[config.mk]
export PLATFORM = ihp-sg13g2
export DESIGN_NAME = uart_tx_arb_flat
export DESIGN_NICKNAME = d
export VERILOG_FILES = /design/src/rtl/uart_tx_arb_if.sv /design/src/rtl/uart_tx_arb.sv /design/src/flat_wrapper.sv
export SDC_FILE = /design/constraint.sdc
export NUM_CORES = 1
export LEC_CHECK = 0
export ABC_AREA = 0
export BUFFER_PORTS_ARGS = -buffer_cell sg13g2_buf_2
export CAP_MARGIN = 10
export CORE_AREA = 18 18 81 84
export CTS_CLUSTER_DIAMETER = 120
export CTS_CLUSTER_SIZE = 6
export DETAILED_ROUTE_END_ITERATION = 10
export DIE_AREA = 0 0 99 102
export PLACE_DENSITY = 0.86
export SYNTH_ARGS = -nofsm -noshare
export SYNTH_HDL_FRONTEND = slang
export SYNTH_SLANG_ARGS = --single-unit
[constraint.sdc]
create_clock -name i_clk_tx -period 2.7 [get_ports i_clk_tx]
set_input_delay 0.54 -clock i_clk_tx [delete_from_list [all_inputs] [get_ports i_clk_tx]]
set_output_delay 0.54 -clock i_clk_tx [all_outputs]
set_load 0.01 [all_outputs]
[src/rtl/uart_tx_arb_if.sv]
// ---------------------------------------------------------------------------
// uart_tx_arb_if
// Handshake and transmitter bundle between NUM_REQ byte requesters, the
// round-robin arbiter, and the shared uart_tx transmitter.
//   i_req_valid [NUM_REQ]   per-requester byte valid (held until accepted)
//   i_req_data  [8*NUM_REQ] packed bytes, requester k at [8k+7:8k]
//   o_req_ready [NUM_REQ]   one-hot grant from the arbiter
//   o_tx_start              single-cycle start pulse to the transmitter
//   o_tx_data   [8]         byte to the transmitter, stable for the frame
//   o_busy                  arbiter is pacing a frame
// Modports: master = requester/transmitter side, slave = arbiter side.
// ---------------------------------------------------------------------------
interface uart_tx_arb_if #(
    parameter int NUM_REQ = 4
) ();
    logic [NUM_REQ-1:0]   i_req_valid;
    logic [8*NUM_REQ-1:0] i_req_data;
    logic [NUM_REQ-1:0]   o_req_ready;
    logic                 o_tx_start;
    logic [7:0]           o_tx_data;
    logic                 o_busy;

    modport master (
        output i_req_valid,
        output i_req_data,
        input  o_req_ready,
        input  o_tx_start,
        input  o_tx_data,
        input  o_busy
    );

    modport slave (
        input  i_req_valid,
        input  i_req_data,
        output o_req_ready,
        output o_tx_start,
        output o_tx_data,
        output o_busy
    );
endinterface

[src/rtl/uart_tx_arb.sv]
// ---------------------------------------------------------------------------
// uart_tx_arb
// Round-robin arbiter/sequencer sharing one uart_tx among NUM_REQ requesters.
// Accepts one byte per frame, pulses start for one cycle, holds the byte for
// the frame and paces frames with a down-counter (the transmitter has no busy).
// Ports:
//   i_clk_tx        transmitter bit clock, rising edge
//   i_reset         asynchronous active-low reset
//   bus (slave)     requester handshake + transmitter outputs, see uart_tx_arb_if
//   o_owner         (UART_TX_ARB_OWNER_EN) index of last accepted requester
//   o_owner_valid   (UART_TX_ARB_OWNER_EN) equals o_busy
// Optional feature macro: UART_TX_ARB_OWNER_EN
//
// state | meaning
// ------+---------------------------------------------------------------
// IDLE  | ready is the combinational round-robin grant; accept on valid
// FRAME | frame in flight; counter runs down, ready held low
// ---------------------------------------------------------------------------
module uart_tx_arb #(
    parameter  int NUM_REQ      = 4,
    parameter  int FRAME_CYCLES = 11,
    localparam int OWNER_W      = (NUM_REQ > 1) ? $clog2(NUM_REQ) : 1
) (
    input  logic               i_clk_tx,
    input  logic               i_reset,
    uart_tx_arb_if.slave       bus
`ifdef UART_TX_ARB_OWNER_EN
    ,
    output logic [OWNER_W-1:0] o_owner,
    output logic               o_owner_valid
`endif
);
    localparam int CNT_W = $clog2(FRAME_CYCLES + 1);
    // Accept edge plus the edge where the counter reads zero account for two
    // of the FRAME_CYCLES edges between accepts.
    localparam logic [CNT_W-1:0] CNT_LOAD = CNT_W'(FRAME_CYCLES - 2);

    typedef enum logic {IDLE = 1'b0, FRAME = 1'b1} state_t;

    state_t             r_state;
    logic [OWNER_W-1:0] r_ptr;
    logic [CNT_W-1:0]   r_cnt;
    logic               r_tx_start;
    logic [7:0]         r_tx_data;
    logic               r_busy;

    logic               w_found;
    logic [OWNER_W-1:0] w_winner;
    logic [OWNER_W-1:0] w_next_ptr;
    logic [NUM_REQ-1:0] w_grant;
    logic [7:0]         w_winner_data;

    // Search from the pointer upward with wrap; first asserted valid wins.
    always_comb begin
        int idx;
        idx      = 0;
        w_found  = 1'b0;
        w_winner = '0;
        for (int i = 0; i < NUM_REQ; i++) begin
            idx = int'(r_ptr) + i;
            if (idx >= NUM_REQ) idx = idx - NUM_REQ;
            if (!w_found && bus.i_req_valid[idx]) begin
                w_found  = 1'b1;
                w_winner = idx[OWNER_W-1:0];
            end
        end
    end

    always_comb begin
        w_grant = '0;
        if (r_state == IDLE && w_found) w_grant[w_winner] = 1'b1;
    end

    assign w_winner_data = bus.i_req_data[{w_winner, 3'b000} +: 8];
    assign w_next_ptr    = (w_winner == OWNER_W'(NUM_REQ - 1)) ? '0 : w_winner + 1'b1;

    always_ff @(posedge i_clk_tx or negedge i_reset) begin
        if (!i_reset) begin
            r_state    <= IDLE;
            r_ptr      <= '0;
            r_cnt      <= '0;
            r_tx_start <= 1'b0;
            r_tx_data  <= 8'h00;
            r_busy     <= 1'b0;
`ifdef UART_TX_ARB_OWNER_EN
            o_owner    <= '0;
`endif
        end else begin
            case (r_state)
                IDLE: begin
                    if (w_found) begin
                        r_tx_data  <= w_winner_data;
                        r_tx_start <= 1'b1;
                        r_ptr      <= w_next_ptr;
                        r_cnt      <= CNT_LOAD;
                        r_busy     <= 1'b1;
                        r_state    <= FRAME;
`ifdef UART_TX_ARB_OWNER_EN
                        o_owner    <= w_winner;
`endif
                    end
                end
                FRAME: begin
                    r_tx_start <= 1'b0;
                    if (r_cnt == '0) begin
                        r_state <= IDLE;
                        r_busy  <= 1'b0;
                    end else begin
                        r_cnt <= r_cnt - 1'b1;
                    end
                end
                default: begin
                    r_state <= IDLE;
                    r_busy  <= 1'b0;
                end
            endcase
        end
    end

    assign bus.o_req_ready = w_grant;
    assign bus.o_tx_start  = r_tx_start;
    assign bus.o_tx_data   = r_tx_data;
    assign bus.o_busy      = r_busy;

`ifdef UART_TX_ARB_OWNER_EN
    assign o_owner_valid = r_busy;
`endif

endmodule
[src/flat_wrapper.sv]
// flat-port wrapper written by rule: the top's interface ports become plain ports
module uart_tx_arb_flat 
#(
    parameter  int NUM_REQ      = 4,
    parameter  int FRAME_CYCLES = 11,
    localparam int OWNER_W      = (NUM_REQ > 1) ? $clog2(NUM_REQ) : 1
)
  (i_clk_tx, i_reset, bus_i_req_valid, bus_i_req_data, bus_o_req_ready, bus_o_tx_start, bus_o_tx_data, bus_o_busy);
  uart_tx_arb_if #(.NUM_REQ(NUM_REQ)) bus_i ();
  input  logic i_clk_tx;
  input  logic i_reset;
  input wire logic [$bits(bus_i.i_req_valid)-1:0] bus_i_req_valid;
  input wire logic [$bits(bus_i.i_req_data)-1:0] bus_i_req_data;
  output wire logic [$bits(bus_i.o_req_ready)-1:0] bus_o_req_ready;
  output wire logic [$bits(bus_i.o_tx_start)-1:0] bus_o_tx_start;
  output wire logic [$bits(bus_i.o_tx_data)-1:0] bus_o_tx_data;
  output wire logic [$bits(bus_i.o_busy)-1:0] bus_o_busy;
  assign bus_i.i_req_valid = bus_i_req_valid;
  assign bus_i.i_req_data = bus_i_req_data;
  assign bus_o_req_ready = bus_i.o_req_ready;
  assign bus_o_tx_start = bus_i.o_tx_start;
  assign bus_o_tx_data = bus_i.o_tx_data;
  assign bus_o_busy = bus_i.o_busy;
  uart_tx_arb #(.NUM_REQ(NUM_REQ), .FRAME_CYCLES(FRAME_CYCLES)) u_core (.i_clk_tx(i_clk_tx), .i_reset(i_reset), .bus(bus_i));
endmodule
==> results.yml, run 1 <==
timing:
  finalSetupTns_ps: 0
  relSlewSlack_pct: 87.3
  fin_worst_skew_ps: 3.14
  min_period_ps: 1870
  slew_violations: 0
  period_share_pct: 69.3
  drv_fanout: 0
  max_freq_ghz: 0.535
  hold_viol_final: 0
  worst-slew-pin-transition_ps: 319
  setup_violations: 0
  setup_ws_ps: 830
  rsz0062_at_grt: "no"
cts:
  cts_setup_buffers: 0
  cts_root_buf: "buf_2"
  cts_made_buffers: 5
  clock_path_buffers: 2
  cts_resized: 0
  htree_levels: 2
  cts_tree: "built"
  clkSlewWorstSetupHoldPaths_ps: 60
  cts.sinks: 17
  clock_latency_ps: 180
  ctsHoldBuffers: 0
logic_synthesis:
  yosysSeqAreaShare_pct: 41.9
  yosys_warnings: 1
  yosys.area.top_type: "dfrbpq_1"
  synth_fp_nets: 166
  ys_ff_latch: 17
  syn_avg_cell_area_sq_um: 15.5
  syn_area_sq_um: 1990
  synth.distinct_cells: 24
  synth_top_area_share_pct: 41.9
  ys_top_cells_by_area: "dfrbpq_1 42%, a221oi_1 12%, nor2b_1 5.9%"
  syn_inst: 128
  synthTopCellsByCount: "17 x a221oi_1, 17 x dfrbpq_1, 16 x inv_1"
  synth_ff_type: "dfrbpq_1"
critical_path:
  crit_top_cell: "buf_2"
  path_max_fanout: 5
  r2r_cells: 7
  timing.rr.start: "u_core.r_ptr[1]$_DFFE_PN0P_"
  rrSetupSlack_ps: 1250
  path_delay_family: "simple AND/OR/NAND/NOR gates"
  critPathLaunchType: "input port"
  crit_path_top_delay_cell: "nand3_1"
  r2r_end: "u_core.bus.o_tx_data[4]$_DFFE_PN0P_"
  critPathArrivalTime_ps: 1330
  crit_type: "in -> out"
  required_ps: 2160
  end_kind: "output pin"
  max_stage_delay_ps: 240
  cp-startpoint: "bus_i_req_valid[3]"
  cp-endpoint: "bus_o_req_ready[3]"
  crit_chain: "buf_2 > nor2b_1 > a221oi_1 > nand3_1 > nor2_1 > buf_2"
  path_depth: 6
  crit_buf_inv: 2
layout:
  num_antenna_cells: 0
  drive_gt1_share_pct: 35.4
  seq_area_sq_um: 833
  multi_input_area_sq_um: 925
  areaGrowthSynthToFinish_pct: 22.4
  num-nets-final: 226
  num-fill-cells: 216
power_and_ir_drop:
  vdd_drop_max_mv: 2.47
  power.leakage_nw: 112
  p_per_area_nw_per_um2: 419
global_route:
  grt_pass1_vias: 1148
  grt_pass1_wl_mm: 7.34
  antenna_found_initial: 0
  grt_overflow_total: 0
  grt_max_degree: 9
  grt_use_total_pct: 6.68
drt:
  drcViolationCount: 0
  avgRoutedWirePerCell_microns: 24.6
  drt_iter0_drc: 97
  viasPerCell: 5.85
  antenna_left: 0
  via_count: 1106
  drt_wl_total_mm: 4.64
  drt-pass1-iter-count: 5
floorplanning:
  die_x_microns: 99
  start_util_pct: 49.6
  n_tap_cell: 0
  fp.dieArea_sq_um: 10100
  die_h_microns: 102
  rows: 17
  coreArea_sq_um: 4010
  boundaryPins: 52
hold_path:
  hp-start: "u_core.bus.o_tx_start$_DFFE_PN0P_"
  hold_class: "reg -> reg"
placed_design:
  port_buffers: 51
  pre_cts_ws_ps: 851
  dpl.hpwl_mm: 3.83
  gp_congestion: 0.608
run:
  maxCapViolCount: 0
run_status:
  status: "finished, final reports clean"
==> layout by cell type, fill, tap and decap left out <==
cell type   n
buf_2      56
inv_1      19
a221oi_1   17
dfrbpq_1   17
nor2b_1    13
nor2_1     11
a21oi_1    10
o21ai_1     9
buf_1       9
nand2_2     8
nand2_1     4
or2_1       3
nand2b_1    2
and2_1      2
nor4_2      1
mux2_1      1
nand3b_1    1
a21oi_2     1
a22oi_1     1
nand3_1     1
a21o_2      1
a21o_1      1
xnor2_1     1
==> layer usage <==
layer	wire (microns)	GRT usage, %	up-vias
Metal2	2420	16.9	500
Metal1	-	-	581
Metal4	125	0.141	0
Metal5	0	0	-
Metal3	2100	10.3	25
==> state kept, by name (all words and copies together) (netlist names) <==
name / flops
u_core.r_cnt: 4
u_core.bus.o_tx_start: 1
u_core.r_state: 1
u_core.r_ptr: 2
u_core.bus.o_busy: 1
u_core.bus.o_tx_data: 8
==> tightest hold or removal path, cell delays in order, from the launching register on <==
cell      delay [ps]
dfrbpq_1         190
inv_1             30
a21oi_1           50
==> kinds of logic after synthesis <==
| kind of cell | count (synthesis) | synth area share (%) |
|---|---|---|
| simple gates | 46 | 21.2 |
| buf+inv | 23 | 11.6 |
| flops | 17 | 41.9 |
| xor+xnor | 1 | 0.730 |
| compound gates | 40 | 23.7 |
| mux | 1 | 0.912 |
==> layout make-up <==
class,instances,area share (%)
clock buffer,5,1.86
inverter,16,3.58
clock inverter,3,0.671
multi-input combinational,88,38.0
sequential,17,34.2
timing repair buffer,60,21.7
==> stage by stage <==
step           hold slack [ps]  util, %  instances  total power (W)  area (sq um)
3_3_place_gp               284     59.2        181         0.000908          2370
6_report                   300     60.7        189          0.00102          2430
5_1_grt                    328     60.7        189          0.00109          2430
4_1_cts                    306     60.7        189          0.00102          2430
2_1_floorplan              271        -        128         0.000827          1990
3_5_place_dp               288     59.2        181         0.000925          2370
==> report_power, final <==
part	internal, W	switching [W]
clock network	0.0000402	0.0000611
logic	0.000167	0.000200
registers	0.000498	0.0000535
total	0.000706	0.000314
==> how the worst min path moves through the flow <==
stage                                              endpoint  slack [ps]  depth (start not counted)
after floorplan                 u_core.r_cnt[1]$_DFFE_PN0P_         270                          2
final                     u_core.bus.o_tx_start$_DFFE_PN0P_         300                          2
after global routing      u_core.bus.o_tx_start$_DFFE_PN0P_         330                          2
after global placement          u_core.r_cnt[1]$_DFFE_PN0P_         280                          2
after detailed placement  u_core.bus.o_tx_start$_DFFE_PN0P_         290                          2
after CTS                 u_core.bus.o_tx_start$_DFFE_PN0P_         310                          2
Note: power is estimated with default switching activity, not from simulation.
==> run 2: changes to the inputs <==
--- a/config.mk
+++ b/config.mk
@@ -8,12 +8,12 @@
 export ABC_AREA = 0
 export BUFFER_PORTS_ARGS = -buffer_cell sg13g2_buf_2
 export CAP_MARGIN = 10
-export CORE_AREA = 18 18 81 84
+export CORE_MARGIN = 18
+export CORE_UTILIZATION = 44
 export CTS_CLUSTER_DIAMETER = 120
 export CTS_CLUSTER_SIZE = 6
 export DETAILED_ROUTE_END_ITERATION = 10
-export DIE_AREA = 0 0 99 102
-export PLACE_DENSITY = 0.86
+export PLACE_DENSITY = 0.79
 export SYNTH_ARGS = -nofsm -noshare
 export SYNTH_HDL_FRONTEND = slang
 export SYNTH_SLANG_ARGS = --single-unit
==> constraint.sdc (replaced) <==
create_clock -name i_clk_tx -period 1.6 [get_ports i_clk_tx]
set_input_delay 0.32 -clock i_clk_tx [delete_from_list [all_inputs] [get_ports i_clk_tx]]
set_output_delay 0.32 -clock i_clk_tx [all_outputs]
set_load 0.01 [all_outputs]
==> results.yml, run 2 (synthesis gave the netlist of run 1 again) <==
run_status:
  status: "finished, final reports clean"
layout:
  num_antenna_cells: 0
  areaGrowthSynthToFinish_pct: 23.5
  layout_commonest_cell: "buf_2"
  layout_common_cells: "56 x buf_2, 19 x inv_1, 17 x a221oi_1, 17 x dfrbpq_1, 13 x nor2b_1"
  final_area_sq_um: 2460
  num-fill-cells: 264
  num-nets-final: 229
  drive_gt1_share_pct: 34.9
  largest_reg_flops: 8
placed_design:
  port_buffers: 51
  pre_cts_ws_ps: 128
  dpl.hpwl_mm: 4.07
  placed_cell_area_sq_um: 2400
  gp_congestion: 0.611
timing:
  setup_ws_ps: 166
  hold_viol_final: 0
  fin_worst_skew_ps: 10.8
  relSlewSlack_pct: 86.2
  rsz0062_at_grt: "no"
  finalSetupTns_ps: 0
  setup_violations: 0
  drv_fanout: 0
  min_period_ps: 1430
  period_share_pct: 89.6
  max_freq_ghz: 0.698
  worst-slew-pin-transition_ps: 345
  slew_violations: 0
power_and_ir_drop:
  vdd_drop_max_mv: 3.88
  power.leakage_nw: 123
  p_per_area_nw_per_um2: 704
cts:
  cts_resized: 0
  cts_made_buffers: 5
  htree_levels: 2
  clock_latency_ps: 190
  clkSlewWorstSetupHoldPaths_ps: 60
  cts.sinks: 17
  ctsHoldBuffers: 0
  cts_tree: "built"
  clock_path_buffers: 2
  cts_root_buf: "buf_2"
  cts_setup_buffers: 0
drt:
  drt_iter0_drc: 109
  drt-pass1-iter-count: 4
  viasPerCell: 5.71
  drcViolationCount: 0
  via_count: 1096
  avgRoutedWirePerCell_microns: 25.5
  drt_wl_total_mm: 4.89
  antenna_left: 0
global_route:
  grt_pass1_wl_mm: 7.83
  grt_overflow_total: 0
  grt_pass1_vias: 1183
  grt_use_total_pct: 6.81
  antenna_found_initial: 0
  grt_max_degree: 9
critical_path:
  critPathArrivalTime_ps: 1110
  r2r_cells: 6
  path_max_fanout: 5
  required_ps: 1280
  crit_type: "reg -> out"
  critPathLaunchType: "flip-flop"
  end_kind: "output pin"
floorplanning:
  die_h_microns: 103
  coreArea_sq_um: 4290
  fp.dieArea_sq_um: 10700
  rows: 17
  start_util_pct: 46.4
  n_tap_cell: 0
  die_x_microns: 103
  boundaryPins: 52
run:
  maxCapViolCount: 0
hold_path:
  hold_class: "in -> reg"
  whs_path_depth: 3
-- run 2: cell count changes in the layout (fill, tap and decap cells not counted), sizes merged --
cell | previous run | this run
buf | 65 | 68
-- run 2: power by group --
group / internal (W) / total, W / switching [W]
Clock: 0.0000678 / 0.000168 / 0.000100
Combinational: 0.000288 / 0.000634 / 0.000346
Sequential: 0.000841 / 0.000928 / 0.0000870
-- run 2: layout make-up --
class | instances | area [sq um] | area share [%]
sequential | 17 | 833 | 33.9
multi-input combinational | 88 | 925 | 37.7
inverter | 16 | 87.1 | 3.55
clock inverter | 3 | 16.3 | 0.665
clock buffer | 5 | 45.4 | 1.85
timing repair buffer | 63 | 550 | 22.4
-- run 2: critical path, stage by stage (launching register included) --
cell	delay (ps)
dfrbpq_1	220
nor2b_1	100
a221oi_1	200
nand3_1	210
nor2_1	90
buf_2	100
-- run 2: worst paths after layout --
kind	start	end	slack, ps
max in group asynchronous	i_reset	u_core.bus.o_busy$_DFFE_PN0P_	960
min reg2reg	u_core.bus.o_tx_start$_DFFE_PN0P_	u_core.bus.o_tx_start$_DFFE_PN0P_	300
min in group asynchronous	i_reset	u_core.bus.o_tx_data[7]$_DFFE_PN0P_	370
min	bus_i_req_data[21]	u_core.bus.o_tx_data[5]$_DFFE_PN0P_	300
max reg2reg	u_core.r_ptr[1]$_DFFE_PN0P_	u_core.bus.o_tx_data[0]$_DFFE_PN0P_	200
max	u_core.r_ptr[0]$_DFFE_PN0P_	bus_o_req_ready[3]	170
-- run 2: stage by stage --
step / cells / hold WS (ps) / utilization [%] / total power [W]
global route: 192 / 275 / 57.3 / 0.00185
global placement: 184 / 279 / 55.9 / 0.00154
floorplan: 128 / 271 / - / 0.00140
detailed placement: 184 / 289 / 55.9 / 0.00158
CTS: 192 / 290 / 57.3 / 0.00174
finish: 192 / 299 / 57.3 / 0.00173
-- run 2: per-layer routing --
| layer | wire length [microns] | vias up | GRT usage [%] |
|---|---|---|---|
| Metal3 | 2120 | 24 | 10.0 |
| Metal2 | 2670 | 485 | 18.4 |
| Metal1 | - | 587 | - |
| Metal4 | 100 | 0 | 0 |
| Metal5 | 0 | - | 0 |
==> run 3: changes to the inputs <==
==> constraint.sdc (replaced) <==
create_clock -name i_clk_tx -period 1.6 [get_ports i_clk_tx]
set_input_delay 0.24 -clock i_clk_tx [delete_from_list [all_inputs] [get_ports i_clk_tx]]
set_output_delay 0.24 -clock i_clk_tx [all_outputs]
set_load 0.01 [all_outputs]
==> results.yml, run 3 (synthesis gave the netlist of run 1 again) <==
run_status:
  status: "finished, final reports clean"
critical_path:
  timing.rr.start: "u_core.r_ptr[1]$_DFFE_PN0P_"
  crit_type: "reg -> out"
  crit_path_top_delay_cell: "dfrbpq_1"
  critPathArrivalTime_ps: 1220
  crit_buf_inv: 2
  rrSetupSlack_ps: 230
  r2r_end: "u_core.bus.o_tx_data[6]$_DFFE_PN0P_"
  cp-startpoint: "u_core.r_ptr[1]$_DFFE_PN0P_"
  crit_top_cell: "buf_2"
  path_max_fanout: 7
  end_kind: "output pin"
  path_delay_family: "flip-flops"
  crit_chain: "mux2_1 > o21ai_1 > or2_2 > buf_2 > nor2_1 > buf_2"
  critPathLaunchType: "flip-flop"
  max_stage_delay_ps: 270
  required_ps: 1360
  r2r_cells: 6
drt:
  drt_iter0_drc: 60
  avgRoutedWirePerCell_microns: 24.7
  via_count: 1130
  drt_wl_total_mm: 4.76
  antenna_left: 0
  viasPerCell: 5.85
  drcViolationCount: 0
  drt-pass1-iter-count: 4
hold_path:
  hold_class: "in -> reg"
  hp-start: "bus_i_req_data[21]"
  whs_path_depth: 3
  hold-path-endpoint: "u_core.bus.o_tx_data[5]$_DFFE_PN0P_"
floorplanning:
  die_x_microns: 103
  die_h_microns: 103
  coreArea_sq_um: 4290
  rows: 17
  n_tap_cell: 0
  start_util_pct: 46.4
  boundaryPins: 52
  fp.dieArea_sq_um: 10700
timing:
  min_period_ps: 1460
  setup_violations: 0
  relSlewSlack_pct: 85.8
  drv_fanout: 0
  slew_violations: 0
  rsz0062_at_grt: "no"
  hold_viol_final: 0
  finalSetupTns_ps: 0
  period_share_pct: 91.4
  fin_worst_skew_ps: 8.07
  max_freq_ghz: 0.684
  worst-slew-pin-transition_ps: 357
layout:
  seq_area_sq_um: 833
  num_antenna_cells: 0
  drive_gt1_share_pct: 36.8
  num-fill-cells: 246
  layout_common_cells: "58 x buf_2, 19 x inv_1, 17 x a221oi_1, 17 x dfrbpq_1, 13 x nor2b_1"
  num-nets-final: 230
  final_area_sq_um: 2480
  areaGrowthSynthToFinish_pct: 24.5
  post-route-util_pct: 57.8
  layout_commonest_cell: "buf_2"
  multi_input_area_sq_um: 927
  largest_reg_flops: 8
cts:
  htree_levels: 2
  cts.sinks: 17
  clkSlewWorstSetupHoldPaths_ps: 60
  clock_path_buffers: 2
  cts_root_buf: "buf_2"
  clock_latency_ps: 190
  cts_tree: "built"
  cts_made_buffers: 5
global_route:
  grt_max_degree: 9
  antenna_found_initial: 0
  grt_pass1_wl_mm: 7.34
  grt_use_total_pct: 6.46
  grt_overflow_total: 0
  grt_pass1_vias: 1143
placed_design:
  port_buffers: 51
  placed_cell_area_sq_um: 2380
  dpl.hpwl_mm: 3.81
  gp_congestion: 0.596
power_and_ir_drop:
  p_per_area_nw_per_um2: 703
  vdd_drop_max_mv: 4.07
  power.leakage_nw: 127
run:
  maxCapViolCount: 0
-- run 3: worst max path at each step --
stage / slack [ps] / depth (start not counted) / endpoint
detailed placement: 190 / 7 / u_core.bus.o_tx_data[6]$_DFFE_PN0P_
CTS: 70 / 6 / bus_o_req_ready[3]
global route: 40 / 6 / bus_o_req_ready[3]
floorplan: 530 / 6 / bus_o_req_ready[1]
finish: 140 / 6 / bus_o_req_ready[1]
global placement: 270 / 7 / u_core.bus.o_tx_data[0]$_DFFE_PN0P_
-- run 3: area by class of cell --
class	instances	area share, %
clock buffer	5	1.83
clock inverter	3	0.659
inverter	16	3.52
multi-input combinational	88	37.4
sequential	17	33.6
timing repair buffer	64	22.9
-- run 3: through the flow --
step | hold slack [ps] | instances | setup WS [ps] | total power (W)
final | 218 | 193 | 137 | 0.00174
after global routing | 195 | 193 | 43.1 | 0.00186
after CTS | 213 | 189 | 68.5 | 0.00174
after detailed placement | 286 | 181 | 187 | 0.00156
after global placement | 280 | 181 | 267 | 0.00154
after floorplan | 271 | 128 | 535 | 0.00140
-- run 3: worst register-to-register path: stages, from the launching register on --
cell      delay [ps]
dfrbpq_1         250
mux2_1           170
o21ai_1           80
nor2_1           260
buf_1            210
a21oi_1          100
a221oi_1         160
-- run 3: repair_timing --
action,CTS,global route
setup endpoints to repair,0,3
resized for setup,0,1
setup buffers,0,4
hold buffers,0,0
-- run 3: power breakdown --
group	internal (W)	switching, W
Sequential	0.000841	0.0000887
Clock	0.0000678	0.000104
Combinational	0.000295	0.000343
-- run 3: layer usage --
metal / vias up / share of wire [%] / wire length, microns / GRT usage [%]
Metal3: 36 / 45 / 2150 / 9.95
Metal5: - / 0 / 0 / 0
Metal4: 0 / 2.4 / 113 / 0
Metal2: 509 / 53 / 2500 / 16.8
Metal1: 585 / - / - / -
